**src/rtl/mult_controller_taint1_pkg.sv**
```systemverilog
// Shared definitions for the taint-tracked shift-and-add multiplier:
// controller state encoding and the bit-index counter width helper.
package mult_controller_taint1_pkg;

    typedef enum logic [2:0] {
        ST_IDLE  = 3'd0,
        ST_LOAD  = 3'd1,
        ST_CHECK = 3'd2,
        ST_SHIFT = 3'd3,
        ST_DONE  = 3'd4
    } ctrl_state_e;

    // Counter must be at least one bit wide even for a 1-bit operand.
    function automatic int calc_cw(input int width);
        return (width > 1) ? $clog2(width) : 1;
    endfunction

endpackage

```
**src/rtl/mult_controller_taint1.sv**
```systemverilog
// FSM controller for the 1-bit taint-tracked sequential shift-and-add
// multiplier: sequences load/check/shift and tracks a sticky control taint.
module mult_controller_taint1
    import mult_controller_taint1_pkg::*;
#(
    parameter int WIDTH = 1024
) (
    input  logic             clk,
    input  logic             rst_n,
    input  logic             start,
    input  logic             start_t,
    input  logic [WIDTH-1:0] multiplierReg,
    input  logic             multiplierReg_t,
    output logic             mdld,
    output logic             mdld_t,
    output logic             mrld,
    output logic             mrld_t,
    output logic             rsclear,
    output logic             rsclear_t,
    output logic             rsload,
    output logic             rsload_t,
    output logic             rsshr,
    output logic             rsshr_t,
    output logic             busy,
    output logic             done,
    output logic             done_t
);

    localparam int            CW       = calc_cw(WIDTH);
    localparam logic [CW-1:0] LAST_IDX = CW'(WIDTH - 1);

    ctrl_state_e   r_state;
    ctrl_state_e   w_state_next;
    logic [CW-1:0] r_cnt;
    logic [CW-1:0] w_cnt_next;
    logic          r_state_t;
    logic          w_state_t_next;
    logic          w_in_check;

    always_ff @(posedge clk or negedge rst_n) begin
        if (!rst_n) begin
            r_state   <= ST_IDLE;
            r_cnt     <= '0;
            r_state_t <= 1'b0;
        end else begin
            r_state   <= w_state_next;
            r_cnt     <= w_cnt_next;
            r_state_t <= w_state_t_next;
        end
    end

    // Taint is sticky: once control flow has depended on tainted data or a
    // tainted request, every later decision is considered tainted too.
    always_comb begin
        w_state_next   = r_state;
        w_cnt_next     = r_cnt;
        w_state_t_next = r_state_t;
        case (r_state)
            ST_IDLE: begin
                if (start_t) begin
                    w_state_t_next = 1'b1;
                end
                if (start) begin
                    w_state_next = ST_LOAD;
                end
            end
            ST_LOAD: begin
                w_cnt_next   = '0;
                w_state_next = ST_CHECK;
            end
            ST_CHECK: begin
                if (multiplierReg_t) begin
                    w_state_t_next = 1'b1;
                end
                w_state_next = ST_SHIFT;
            end
            ST_SHIFT: begin
                if (r_cnt == LAST_IDX) begin
                    w_cnt_next   = '0;
                    w_state_next = ST_DONE;
                end else begin
                    w_cnt_next   = r_cnt + CW'(1);
                    w_state_next = ST_CHECK;
                end
            end
            ST_DONE: begin
                w_state_next = ST_IDLE;
            end
            default: begin
                w_state_next = ST_IDLE;
                w_cnt_next   = '0;
            end
        endcase
    end

    assign w_in_check = (r_state == ST_CHECK);

    assign mdld    = (r_state == ST_LOAD);
    assign mrld    = (r_state == ST_LOAD);
    assign rsclear = (r_state == ST_LOAD);
    assign rsload  = w_in_check & multiplierReg[r_cnt];
    assign rsshr   = (r_state == ST_SHIFT);
    assign busy    = (r_state != ST_IDLE);
    assign done    = (r_state == ST_DONE);

    assign mdld_t    = r_state_t;
    assign mrld_t    = r_state_t;
    assign rsclear_t = r_state_t;
    assign rsshr_t   = r_state_t;
    assign done_t    = r_state_t;
    // rsload is the only output that decodes datapath data combinationally.
    assign rsload_t  = r_state_t | (w_in_check & multiplierReg_t);

endmodule

```
**config.mk**
```make
export PLATFORM = ihp-sg13g2
export DESIGN_NAME = mult_controller_taint1
export DESIGN_NICKNAME = d
export VERILOG_FILES = /design/src/rtl/mult_controller_taint1_pkg.sv /design/src/rtl/mult_controller_taint1.sv
export SDC_FILE = /design/constraint.sdc
export NUM_CORES = 1
export LEC_CHECK = 0
export CORE_AREA = 18 18 342 345
export DETAILED_ROUTE_END_ITERATION = 7
export DIE_AREA = 0 0 360 363
export DONT_BUFFER_PORTS = 1
export PLACE_DENSITY = 0.37
export SYNTH_ARGS = -nofsm -noshare
export SYNTH_HDL_FRONTEND = slang
export SYNTH_SLANG_ARGS = --single-unit
```
**constraint.sdc**
```tcl
create_clock -name clk -period 3.05 [get_ports clk]
set_clock_uncertainty 0.2 [all_clocks]
set_input_delay 0.1525 -clock clk [delete_from_list [all_inputs] [get_ports clk]]
set_output_delay 0.1525 -clock clk [all_outputs]
set_load 0.03 [all_outputs]
```
==> metrics.md, run 1 <==
| Metric | Value |
|---|---|
| Outcome | `complete, no violations` |
| Worst reg2reg setup slack | `0.88 ns` |
| Syn Area/Cell | `18.8 µm²` |
| Register Area | `689 µm²` |
| Routed Metal3 length | `53400 µm` |
| Vias in the first global route | `10400` |
| P_leak | `5.56 µW` |
| Synthesized cell area | `0.0183 mm²` |
| Sw Pwr | `3990 µW` |
| Die Y | `363 µm` |
| Max-fanout violation count | `0` |
| Combinational power share | `92.5%` |
| WP data required | `2.70 ns` |
| Share of cells above drive strength 1 | `7.54%` |
| GP Congestion | `0.809` |
| Worst Reg2Reg Path Length in Cells | `9` |
| Sum Neg Setup Slack | `0 ns` |
| Iteration-0 DRC Markers | `691` |
| Worst vdd ir | `3070 µV` |
| Post-Syn Instances | `976` |
| Worst reg2reg endpoint | `r_cnt[9]$_DFFE_PN0N_` |
| Total Wirelength | `102000 µm` |
| Worst setup SP type | `flop` |
| Critical path class | `reg2out` |
| Yosys warnings | `1` |
| Crit-path max FO | `8` |
| Total track usage | `9.64%` |
| Starting Density | `17.4%` |
| Rows | `86` |
| Clock power share | `2.5%` |
| # diodes | `0` |
| # port buffers | `0` |
| Hold Path Depth | `1` |
| Register area share after synthesis | `3.74%` |
| # setup viols final | `0` |
| Vias per std cell | `9.13` |
| Reg clk slew, reported paths | `0.03 ns` |
| Post-synth cell types | `35` |
| Area grow syn2layout | `-5.51%` |
| Multi-input gate area | `0.0147 mm²` |
| CTS tree | `built` |
| Fin nets | `2066` |
| Worst reg2reg path startpoint | `r_cnt[4]$_DFFE_PN0N_` |
| Final period util | `95.6%` |
| Clock buffer count from CTS | `3` |
| Tapcells | `0` |
| Critical Path End Type | `primary output` |
| Worst hold path class | `reg2reg` |
| Cell Int Power | `4400 µW` |
| Grt ovf | `0` |
| Final Power | `8400 µW` |
| Wire length on Metal2 | `45400 µm` |
| Number of max-cap violations | `0` |
| Final hold violation count | `0` |
| Worst-skew pair later-pin latency | `0.13 ns` |
| Min Tclk post-route | `2.92 ns` |
| Hold_sp | `r_state[0]$_DFFE_PN0P_` |
| Worst slew margin | `71.3%` |
| Die X-Extent | `360 µm` |
| Worst hold endpoint | `r_state[0]$_DFFE_PN0P_` |
| Hold_ws | `0.108 ns` |
| Pwr dens | `485 mW/mm²` |
| # IOs | `1042` |
| H-Tree Depth | `1` |
| Antenna-violating nets left | `0` |
| Most frequent cells in the layout | `mux4_1, buf_1, o21ai_1` |
| WL Metal4 | `2650 µm` |
| Reg power frac | `5.0%` |
| Clk sink count | `14` |
| Global-route wire length before repair | `129000 µm` |
| Tightest Pin Transition | `0.721 ns` |
| Max Fclk | `343 MHz` |
| Core area | `0.105 mm²` |
| Commonest non-fill, non-tap cell in the layout | `mux4_1` |
| Dpl hpwl | `92400 µm` |
| Setup repair after global routing missed its margin | `false` |
| Largest net degree at the start of global routing | `15` |
| Fillcell total | `7644` |
| Clk root buf | `buf_16` |
| Drt wl/cell | `98.1 µm` |
| Final max-slew violation count | `0` |
| Via count | `9454` |
| Syn nets | `2005` |
| Pre-Repair DR Iteration Count | `5` |
| Switching share of total power | `47.5%` |
| Initial antenna violation count | `3` |
| Clock buffer depth | `2` |
| Register bit count reported by yosys | `14` |
| Area of the die | `0.131 mm²` |
| WP data arrival | `2.56 ns` |
| DRC viols | `0` |
[per-stage QoR]
stage	cells	utilization [%]	area, µm²	setup slack, ns
finish	1035	16.5	17300	0.134
global route	1035	16.5	17300	0.00460
CTS	1033	16.4	17300	0.00262
detailed placement	1027	16.2	17100	-0.117
global placement	1027	16.2	17100	-0.200
floorplan	976	-	18300	1.28
[worst max-delay path by stage]
stage / from / endpoint / cells past startpoint
2_1_floorplan: r_cnt[0]$_DFFE_PN0N_ / rsload / 9
3_3_place_gp: r_cnt[1]$_DFFE_PN0N_ / rsload / 11
3_5_place_dp: r_cnt[1]$_DFFE_PN0N_ / rsload / 11
4_1_cts: r_cnt[2]$_DFFE_PN0N_ / rsload / 12
5_1_grt: r_cnt[2]$_DFFE_PN0N_ / rsload / 12
6_report: r_cnt[2]$_DFFE_PN0N_ / rsload / 12
[synth_stat cells]
master,n,area share [%]
nand4_1,11,0.65
a21oi_1,28,1.4
buf_4,20,1.6
and4_1,3,0.24
a22oi_1,37,2.2
nor2_1,60,2.4
and2_1,18,0.89
nor3_1,24,1.2
nand2_2,4,0.24
nor2b_2,3,0.21
nor4_2,1,0.12
inv_4,2,0.12
nor4_1,20,1.2
inv_2,2,0.079
buf_16,22,5.4
nand2_1,60,2.4
inv_1,13,0.39
or2_1,6,0.30
and3_1,2,0.14
nor2b_1,25,1.2
nand3b_1,1,0.069
nand3_1,27,1.3
mux2_1,56,5.5
buf_8,53,6.8
nor2_2,3,0.18
nand2b_1,51,2.5
mux4_1,225,47
or4_1,3,0.24
buf_1,28,1.1
o21ai_1,78,3.9
a221oi_1,48,3.8
buf_2,15,0.74
a21o_1,9,0.62
or3_1,4,0.28
dfrbpq_1,14,3.7
[sequential cells by signal, indices dropped and copies added (netlist names)]
register  flops
done_t        1
r_cnt        10
r_state       3
[layer usage]
metal   vias to the layer above  track usage, %  part of all wire (%)
Metal1                     4344               -                     -
Metal2                     4818            20.2                    45
Metal3                      282            18.1                    53
Metal4                       10           0.460                   2.6
Metal5                        -         0.00258                 0.064
[power by group through the flow]
stage	sequential [µW]	combinational, µW	clock (µW)
detailed placement	421	7910	0
global placement	421	7920	0
CTS	420	7960	204
floorplan	341	6590	0
global route	432	8460	210
finish	419	7770	212
[logic make-up (layout without fill, tap and decap cells)]
logic type | Yosys count | after routing | share of synthesized area, %
AO/OA/AOI/OAI | 200 | 200 | 11.9
buffers and inverters | 155 | 214 | 16.3
flip-flops | 14 | 14 | 3.74
multiplexers | 281 | 281 | 52.3
AND/OR/NAND/NOR | 326 | 326 | 15.8
[cell type report]
class / count / area share, %
clock buffer: 3 / 0.786
inverter: 17 / 0.618
multi-input combinational: 807 / 84.7
sequential: 14 / 3.98
timing repair buffer: 194 / 9.92
[worst max-delay path, cell delays in order (launching register included)]
cell      delay [ns]
dfrbpq_1        0.20
buf_8           0.10
buf_4           0.14
buf_2           0.18
buf_2           0.21
mux4_1          0.27
mux2_1          0.21
a221oi_1        0.27
nor4_1          0.09
a221oi_1        0.24
a221oi_1        0.18
or3_1           0.22
buf_8           0.11
[repair_timing]
item,CTS,global route
endpoints found under the setup margin,1,1
hold endpoints to repair,16,0
setup buffers,0,0
resized for setup,2,8
hold buffers,3,0
pin swaps,1,1
Note: power is estimated with default switching activity, not from simulation.
==> run 2: changes to the inputs <==
==> constraint.sdc (replaced) <==
create_clock -name clk -period 3.1 [get_ports clk]
set_clock_uncertainty 0.2 [all_clocks]
set_input_delay 0.155 -clock clk [delete_from_list [all_inputs] [get_ports clk]]
set_output_delay 0.155 -clock clk [all_outputs]
set_load 0.03 [all_outputs]
==> metrics.md, run 2 (same netlist as run 1, synthesis figures left out) <==
| Metric | Value |
|---|---|
| Final hold violation count | `0 (unchanged)` |
| Tapcells | `0 (unchanged)` |
| # diodes | `0 (unchanged)` |
| Worst hold path class | `reg2reg (unchanged)` |
| P_leak | `5.57 µW (was 5.56 µW)` |
| Setup repair after global routing missed its margin | `false (unchanged)` |
| Rows | `86 (unchanged)` |
| Total track usage | `9.80% (was 9.64%)` |
| DRC viols | `0 (unchanged)` |
| Worst reg2reg path startpoint | `r_cnt[1]$_DFFE_PN0N_ (was r_cnt[4]$_DFFE_PN0N_)` |
| Crit-path max FO | `8 (unchanged)` |
| Postcts setup bufs | `0 (unchanged)` |
| Final max-slew violation count | `0 (unchanged)` |
| Critical Path End Type | `primary output (unchanged)` |
| Iteration-0 DRC Markers | `707 (was 691)` |
| WL Metal4 | `2390 µm (was 2650 µm)` |
| CTS tree | `built (unchanged)` |
| Top reg by flops | `r_cnt (unchanged)` |
| Drt wl/cell | `98.9 µm (was 98.1 µm)` |
| Worst-skew pair later-pin latency | `0.12 ns (was 0.13 ns)` |
| Wire length on Metal2 | `46700 µm (was 45400 µm)` |
| Min Tclk post-route | `2.86 ns` |
| Commonest non-fill, non-tap cell in the layout | `mux4_1 (unchanged)` |
| Most frequent cells in the layout | `mux4_1, buf_1, o21ai_1 (unchanged)` |
| Worst slew margin | `71.3% (about the same)` |
| Crit path launch | `r_cnt[2]$_DFFE_PN0N_ (unchanged)` |
| Area grow syn2layout | `-5.23% (was -5.51%)` |
| Global-route wire length before repair | `131000 µm (was 129000 µm)` |
| Worst reg2reg setup slack | `0.86 ns (was 0.88 ns)` |
| Design Area, Final | `0.0174 mm² (was 0.0173 mm²)` |
| Dpl hpwl | `94100 µm (was 92400 µm)` |
| WP data required | `2.74 ns (was 2.70 ns)` |
| Clock buffer count from CTS | `3 (unchanged)` |
| Worst setup SP type | `flop (unchanged)` |
| Outcome | `complete, no violations (unchanged)` |
| Die X-Extent | `360 µm (unchanged)` |
| Initial antenna violation count | `2 (was 3)` |
| Final period util | `92.2%` |
| Placed inst area | `0.0172 mm² (was 0.0171 mm²)` |
| Share of cells above drive strength 1 | `6.50% (was 7.54%)` |
| Number of max-cap violations | `0 (unchanged)` |
| Core area | `0.105 mm² (unchanged)` |
| Die Y | `363 µm (unchanged)` |
| Max FFs per register | `10 (unchanged)` |
| Clk root buf | `buf_16 (unchanged)` |
| Clock buffer depth | `2 (unchanged)` |
| Grt ovf | `0 (unchanged)` |
| Total Wirelength | `103000 µm (was 102000 µm)` |
| Final worst setup slack | `0.240 ns (was 0.134 ns)` |
| Hold_ws | `0.138 ns (was 0.108 ns)` |
| Fillcell total | `7587 (was 7644)` |
| Largest net degree at the start of global routing | `15 (unchanged)` |
| Via count | `9482 (was 9454)` |
| # setup viols final | `0 (unchanged)` |
| Max Fclk | `350 MHz` |
| Vias in the first global route | `10400 (about the same)` |
| Area of the die | `0.131 mm² (unchanged)` |
| Pre-CTS WS | `0.103 ns (was -0.117 ns)` |
| WP data arrival | `2.50 ns (was 2.56 ns)` |
| H-Tree Depth | `1 (unchanged)` |
| Pwr dens | `478 mW/mm² (was 485 mW/mm²)` |
| Critical path class | `reg2out (unchanged)` |
| Clk sink count | `14 (unchanged)` |
| Pre-Repair DR Iteration Count | `5 (unchanged)` |
| # IOs | `1042 (unchanged)` |
| Worst Reg2Reg Path Length in Cells | `11 (was 9)` |
| Tightest Pin Transition | `0.719 ns (was 0.721 ns)` |
| Critical Path Sink | `rsload (unchanged)` |
| Antenna-violating nets left | `0 (unchanged)` |
| Fin nets | `2077 (was 2066)` |
| Starting Density | `17.4% (unchanged)` |
| Routed Metal3 length | `54200 µm (was 53400 µm)` |
| Vias per std cell | `9.07 (was 9.13)` |
| Reg clk slew, reported paths | `0.02 ns (was 0.03 ns)` |
| Worst vdd ir | `2930 µV (was 3070 µV)` |
| Worst reg2reg endpoint | `r_cnt[9]$_DFFE_PN0N_ (unchanged)` |
| # port buffers | `0 (unchanged)` |
| Max-fanout violation count | `0 (unchanged)` |
| Sum Neg Setup Slack | `0 ns (unchanged)` |
| GP Congestion | `0.815 (was 0.809)` |
run 2: cell types whose count changed in the layout (fill, tap and decap cells not counted):
cell / delta
buf_2: -6
dfrbpq_2: -2
buf_1: +19
dfrbpq_1: +2
buf_4: -2
run 2: worst max-delay path, cell delays in order (launching register included):
cell and delay (ns):
dfrbpq_1 0.20, buf_8 0.10, buf_1 0.18, buf_1 0.24
buf_1 0.17, mux4_1 0.25, mux2_1 0.20, a221oi_1 0.28
nor4_1 0.16, a221oi_1 0.16, a221oi_1 0.13, or3_1 0.19
buf_8 0.10
run 2: what timing repair did:
action / in CTS / in global routing
hold buffers: 3 / 0
setup endpoints to repair: 1 / 0
resized for setup: 1 / 0
endpoints found under the hold margin: 16 / 0
run 2: worst min-delay path by stage:
stage | startpoint | endpoint | slack, ns | depth (start not counted)
after floorplan | rst_n | done_t$_DFFE_PN0P_ | 0.05 | 0
after global placement | rst_n | done_t$_DFFE_PN0P_ | 0.08 | 0
after detailed placement | rst_n | done_t$_DFFE_PN0P_ | 0.07 | 0
after CTS | r_state[0]$_DFFE_PN0P_ | r_state[0]$_DFFE_PN0P_ | 0.13 | 1
after global routing | r_state[0]$_DFFE_PN0P_ | r_state[0]$_DFFE_PN0P_ | 0.15 | 1
final | r_state[0]$_DFFE_PN0P_ | r_state[0]$_DFFE_PN0P_ | 0.14 | 1
run 2: where the power goes:
part / switching (µW) / total (µW) / internal (µW)
Sequential: 78.7 / 398 / 319
Clock: 57.0 / 203 / 141
Combinational: 3820 / 7690 / 3870
Total: 3960 / 8290 / 4330
run 2: stage by stage:
step / instances / util [%] / power (µW)
global route: 1046 / 16.5 / 8970
global placement: 1038 / 16.3 / 8230
floorplan: 976 / - / 6820
CTS: 1044 / 16.5 / 8470
finish: 1046 / 16.5 / 8290
detailed placement: 1038 / 16.3 / 8230
run 2: metal layers:
| layer | vias to the layer above | track usage [%] | part of all wire, % |
|---|---|---|---|
| Metal2 | 4813 | 20.7 | 45 |
| Metal4 | 6 | 0.389 | 2.3 |
| Metal1 | 4373 | - | - |
| Metal5 | - | 0.0387 | 0.13 |
| Metal3 | 290 | 18.3 | 52 |
run 2: layout make-up:
| class | instances | area [µm²] | share of cell area [%] |
|---|---|---|---|
| clock buffers | 3 | 136 | 0.784 |
| inverters | 17 | 107 | 0.616 |
| multi-input cells | 807 | 14700 | 84.4 |
| flip-flops and latches | 14 | 686 | 3.95 |
| repair buffers | 205 | 1770 | 10.2 |
==> run 3: changes to the inputs <==
==> constraint.sdc (replaced) <==
create_clock -name clk -period 3.3 [get_ports clk]
set_clock_uncertainty 0.2 [all_clocks]
set_input_delay 0.165 -clock clk [delete_from_list [all_inputs] [get_ports clk]]
set_output_delay 0.165 -clock clk [all_outputs]
set_load 0.05 [all_outputs]
==> metrics.md, run 3 (same netlist as run 1, synthesis figures left out) <==
| Metric | Value |
|---|---|
| Outcome | `complete, no violations (unchanged)` |
| Vias per std cell | `9.18 (was 9.07)` |
| Tapcells | `0 (unchanged)` |
| Die X-Extent | `360 µm (unchanged)` |
| Pre-CTS WS | `0.354 ns (was 0.103 ns)` |
| Crit-path max FO | `8 (unchanged)` |
| Clock buffer depth | `2 (unchanged)` |
| Postcts setup bufs | `0 (unchanged)` |
| P_leak | `5.56 µW (was 5.57 µW)` |
| # diodes | `0 (unchanged)` |
| Min Tclk post-route | `3.05 ns` |
| Top reg by flops | `r_cnt (unchanged)` |
| Largest net degree at the start of global routing | `15 (unchanged)` |
| Share of cells above drive strength 1 | `5.88% (was 6.50%)` |
| H-Tree Depth | `1 (unchanged)` |
| WP data required | `2.93 ns (was 2.74 ns)` |
| Total Wirelength | `101000 µm (was 103000 µm)` |
| Vias in the first global route | `10400 (about the same)` |
| Reg clk slew, reported paths | `0.03 ns (was 0.02 ns)` |
| Pwr dens | `445 mW/mm² (was 478 mW/mm²)` |
| Area grow syn2layout | `-5.79% (was -5.23%)` |
| Worst setup SP type | `flop (unchanged)` |
| Global-route wire length before repair | `129000 µm (was 131000 µm)` |
| Max Fclk | `328 MHz` |
| Sum Neg Setup Slack | `0 ns (unchanged)` |
| # setup viols final | `0 (unchanged)` |
| Worst slew margin | `71.6% (was 71.3%)` |
| Die Y | `363 µm (unchanged)` |
| CTS tree | `built (unchanged)` |
| Max FFs per register | `10 (unchanged)` |
| Critical Path End Type | `primary output (unchanged)` |
| Total track usage | `9.61% (was 9.80%)` |
| Final hold violation count | `0 (unchanged)` |
| Critical path class | `reg2out (unchanged)` |
| Initial antenna violation count | `2 (unchanged)` |
| WP data arrival | `2.69 ns (was 2.50 ns)` |
| Worst-skew pair later-pin latency | `0.12 ns (about the same)` |
| Final worst setup slack | `0.250 ns (was 0.240 ns)` |
| Final period util | `92.4%` |
| DRC viols | `0 (unchanged)` |
| Clock buffer count from CTS | `3 (unchanged)` |
| Via count | `9517 (was 9482)` |
| Tightest Pin Transition | `0.712 ns (was 0.719 ns)` |
| Final max-slew violation count | `0 (unchanged)` |
| Setup repair after global routing missed its margin | `false (unchanged)` |
| Core area | `0.105 mm² (unchanged)` |
| Drt wl/cell | `97.7 µm (was 98.9 µm)` |
| Antenna-violating nets left | `0 (unchanged)` |
| Clk root buf | `buf_16 (unchanged)` |
| Fin nets | `2068 (was 2077)` |
| Worst vdd ir | `4780 µV (was 2930 µV)` |
| Commonest non-fill, non-tap cell in the layout | `mux4_1 (unchanged)` |
| # IOs | `1042 (unchanged)` |
| Max-fanout violation count | `0 (unchanged)` |
| Grt ovf | `0 (unchanged)` |
| Number of max-cap violations | `0 (unchanged)` |
| Starting Density | `17.4% (unchanged)` |
| GP Congestion | `0.808 (was 0.815)` |
| Rows | `86 (unchanged)` |
| Worst hold path class | `reg2reg (unchanged)` |
| Pre-Repair DR Iteration Count | `5 (unchanged)` |
| Iteration-0 DRC Markers | `796 (was 707)` |
| Area of the die | `0.131 mm² (unchanged)` |
| Clk sink count | `14 (unchanged)` |
| # port buffers | `0 (unchanged)` |
| Most frequent cells in the layout | `mux4_1, buf_1, o21ai_1 (unchanged)` |
| Dpl hpwl | `91900 µm (was 94100 µm)` |
## run 3: power breakdown
part	switching [µW]	internal (µW)
Sequential	71.6	300
Combinational	3520	3610
Clock	52.9	133
## run 3: area by class of cell
type | instances | area [µm²]
Fill cell | 7643 | 87900
Multi-Input combinational cell | 807 | 14700
Clock buffer | 3 | 136
Timing Repair Buffer | 196 | 1680
Inverter | 17 | 107
Sequential cell | 14 | 686
## run 3: per-layer routing
metal   global-route usage (%)  routed length, µm  vias to the layer above
Metal5                  0.0309                131                        -
Metal4                   0.512               2910                       10
Metal3                    17.9              52900                      300
Metal2                    20.2              45300                     4851
Metal1                       -                  -                     4356
## run 3: final timing paths
path	slack (ns)	from	cells after the start	endpoint
min in group asynchronous	0.59	rst_n	2	r_state[2]$_DFFE_PN0P_
max in group asynchronous	2.17	rst_n	2	r_cnt[3]$_DFFE_PN0N_
min reg2reg	0.12	r_state[0]$_DFFE_PN0P_	1	r_state[0]$_DFFE_PN0P_
max reg2reg	1.31	r_cnt[0]$_DFFE_PN0N_	10	r_cnt[9]$_DFFE_PN0N_
min	0.12	r_state[0]$_DFFE_PN0P_	1	r_state[0]$_DFFE_PN0P_
max	0.25	r_cnt[2]$_DFFE_PN0N_	12	rsload
## run 3: timing repair
action / in CTS / in global routing
hold buffers: 3 / 0
endpoints found under the hold margin: 16 / 0
resized for setup: 0 / 0
## run 3: critical path, stage by stage, from the launching register on
cell	delay [ns]
dfrbpq_1	0.33
buf_8	0.18
buf_1	0.21
buf_1	0.20
mux2_1	0.30
nor2b_1	0.35
nor4_1	0.12
or3_1	0.17
a221oi_1	0.09
or3_1	0.17
a221oi_1	0.11
or3_1	0.20
buf_8	0.11
## run 3: metrics by stage
| step | cell area [µm²] | util (%) | hold WS (ns) | total power, µW | std cells |
|---|---|---|---|---|---|
| after detailed placement | 17100 | 16.2 | 0.0883 | 7670 | 1029 |
| after global placement | 17100 | 16.2 | 0.0885 | 7680 | 1029 |
| after floorplan | 18300 | - | 0.0620 | 6420 | 976 |
| final | 17300 | 16.4 | 0.117 | 7690 | 1037 |
| after global routing | 17300 | 16.4 | 0.140 | 8360 | 1037 |
| after CTS | 17200 | 16.4 | 0.118 | 7890 | 1035 |
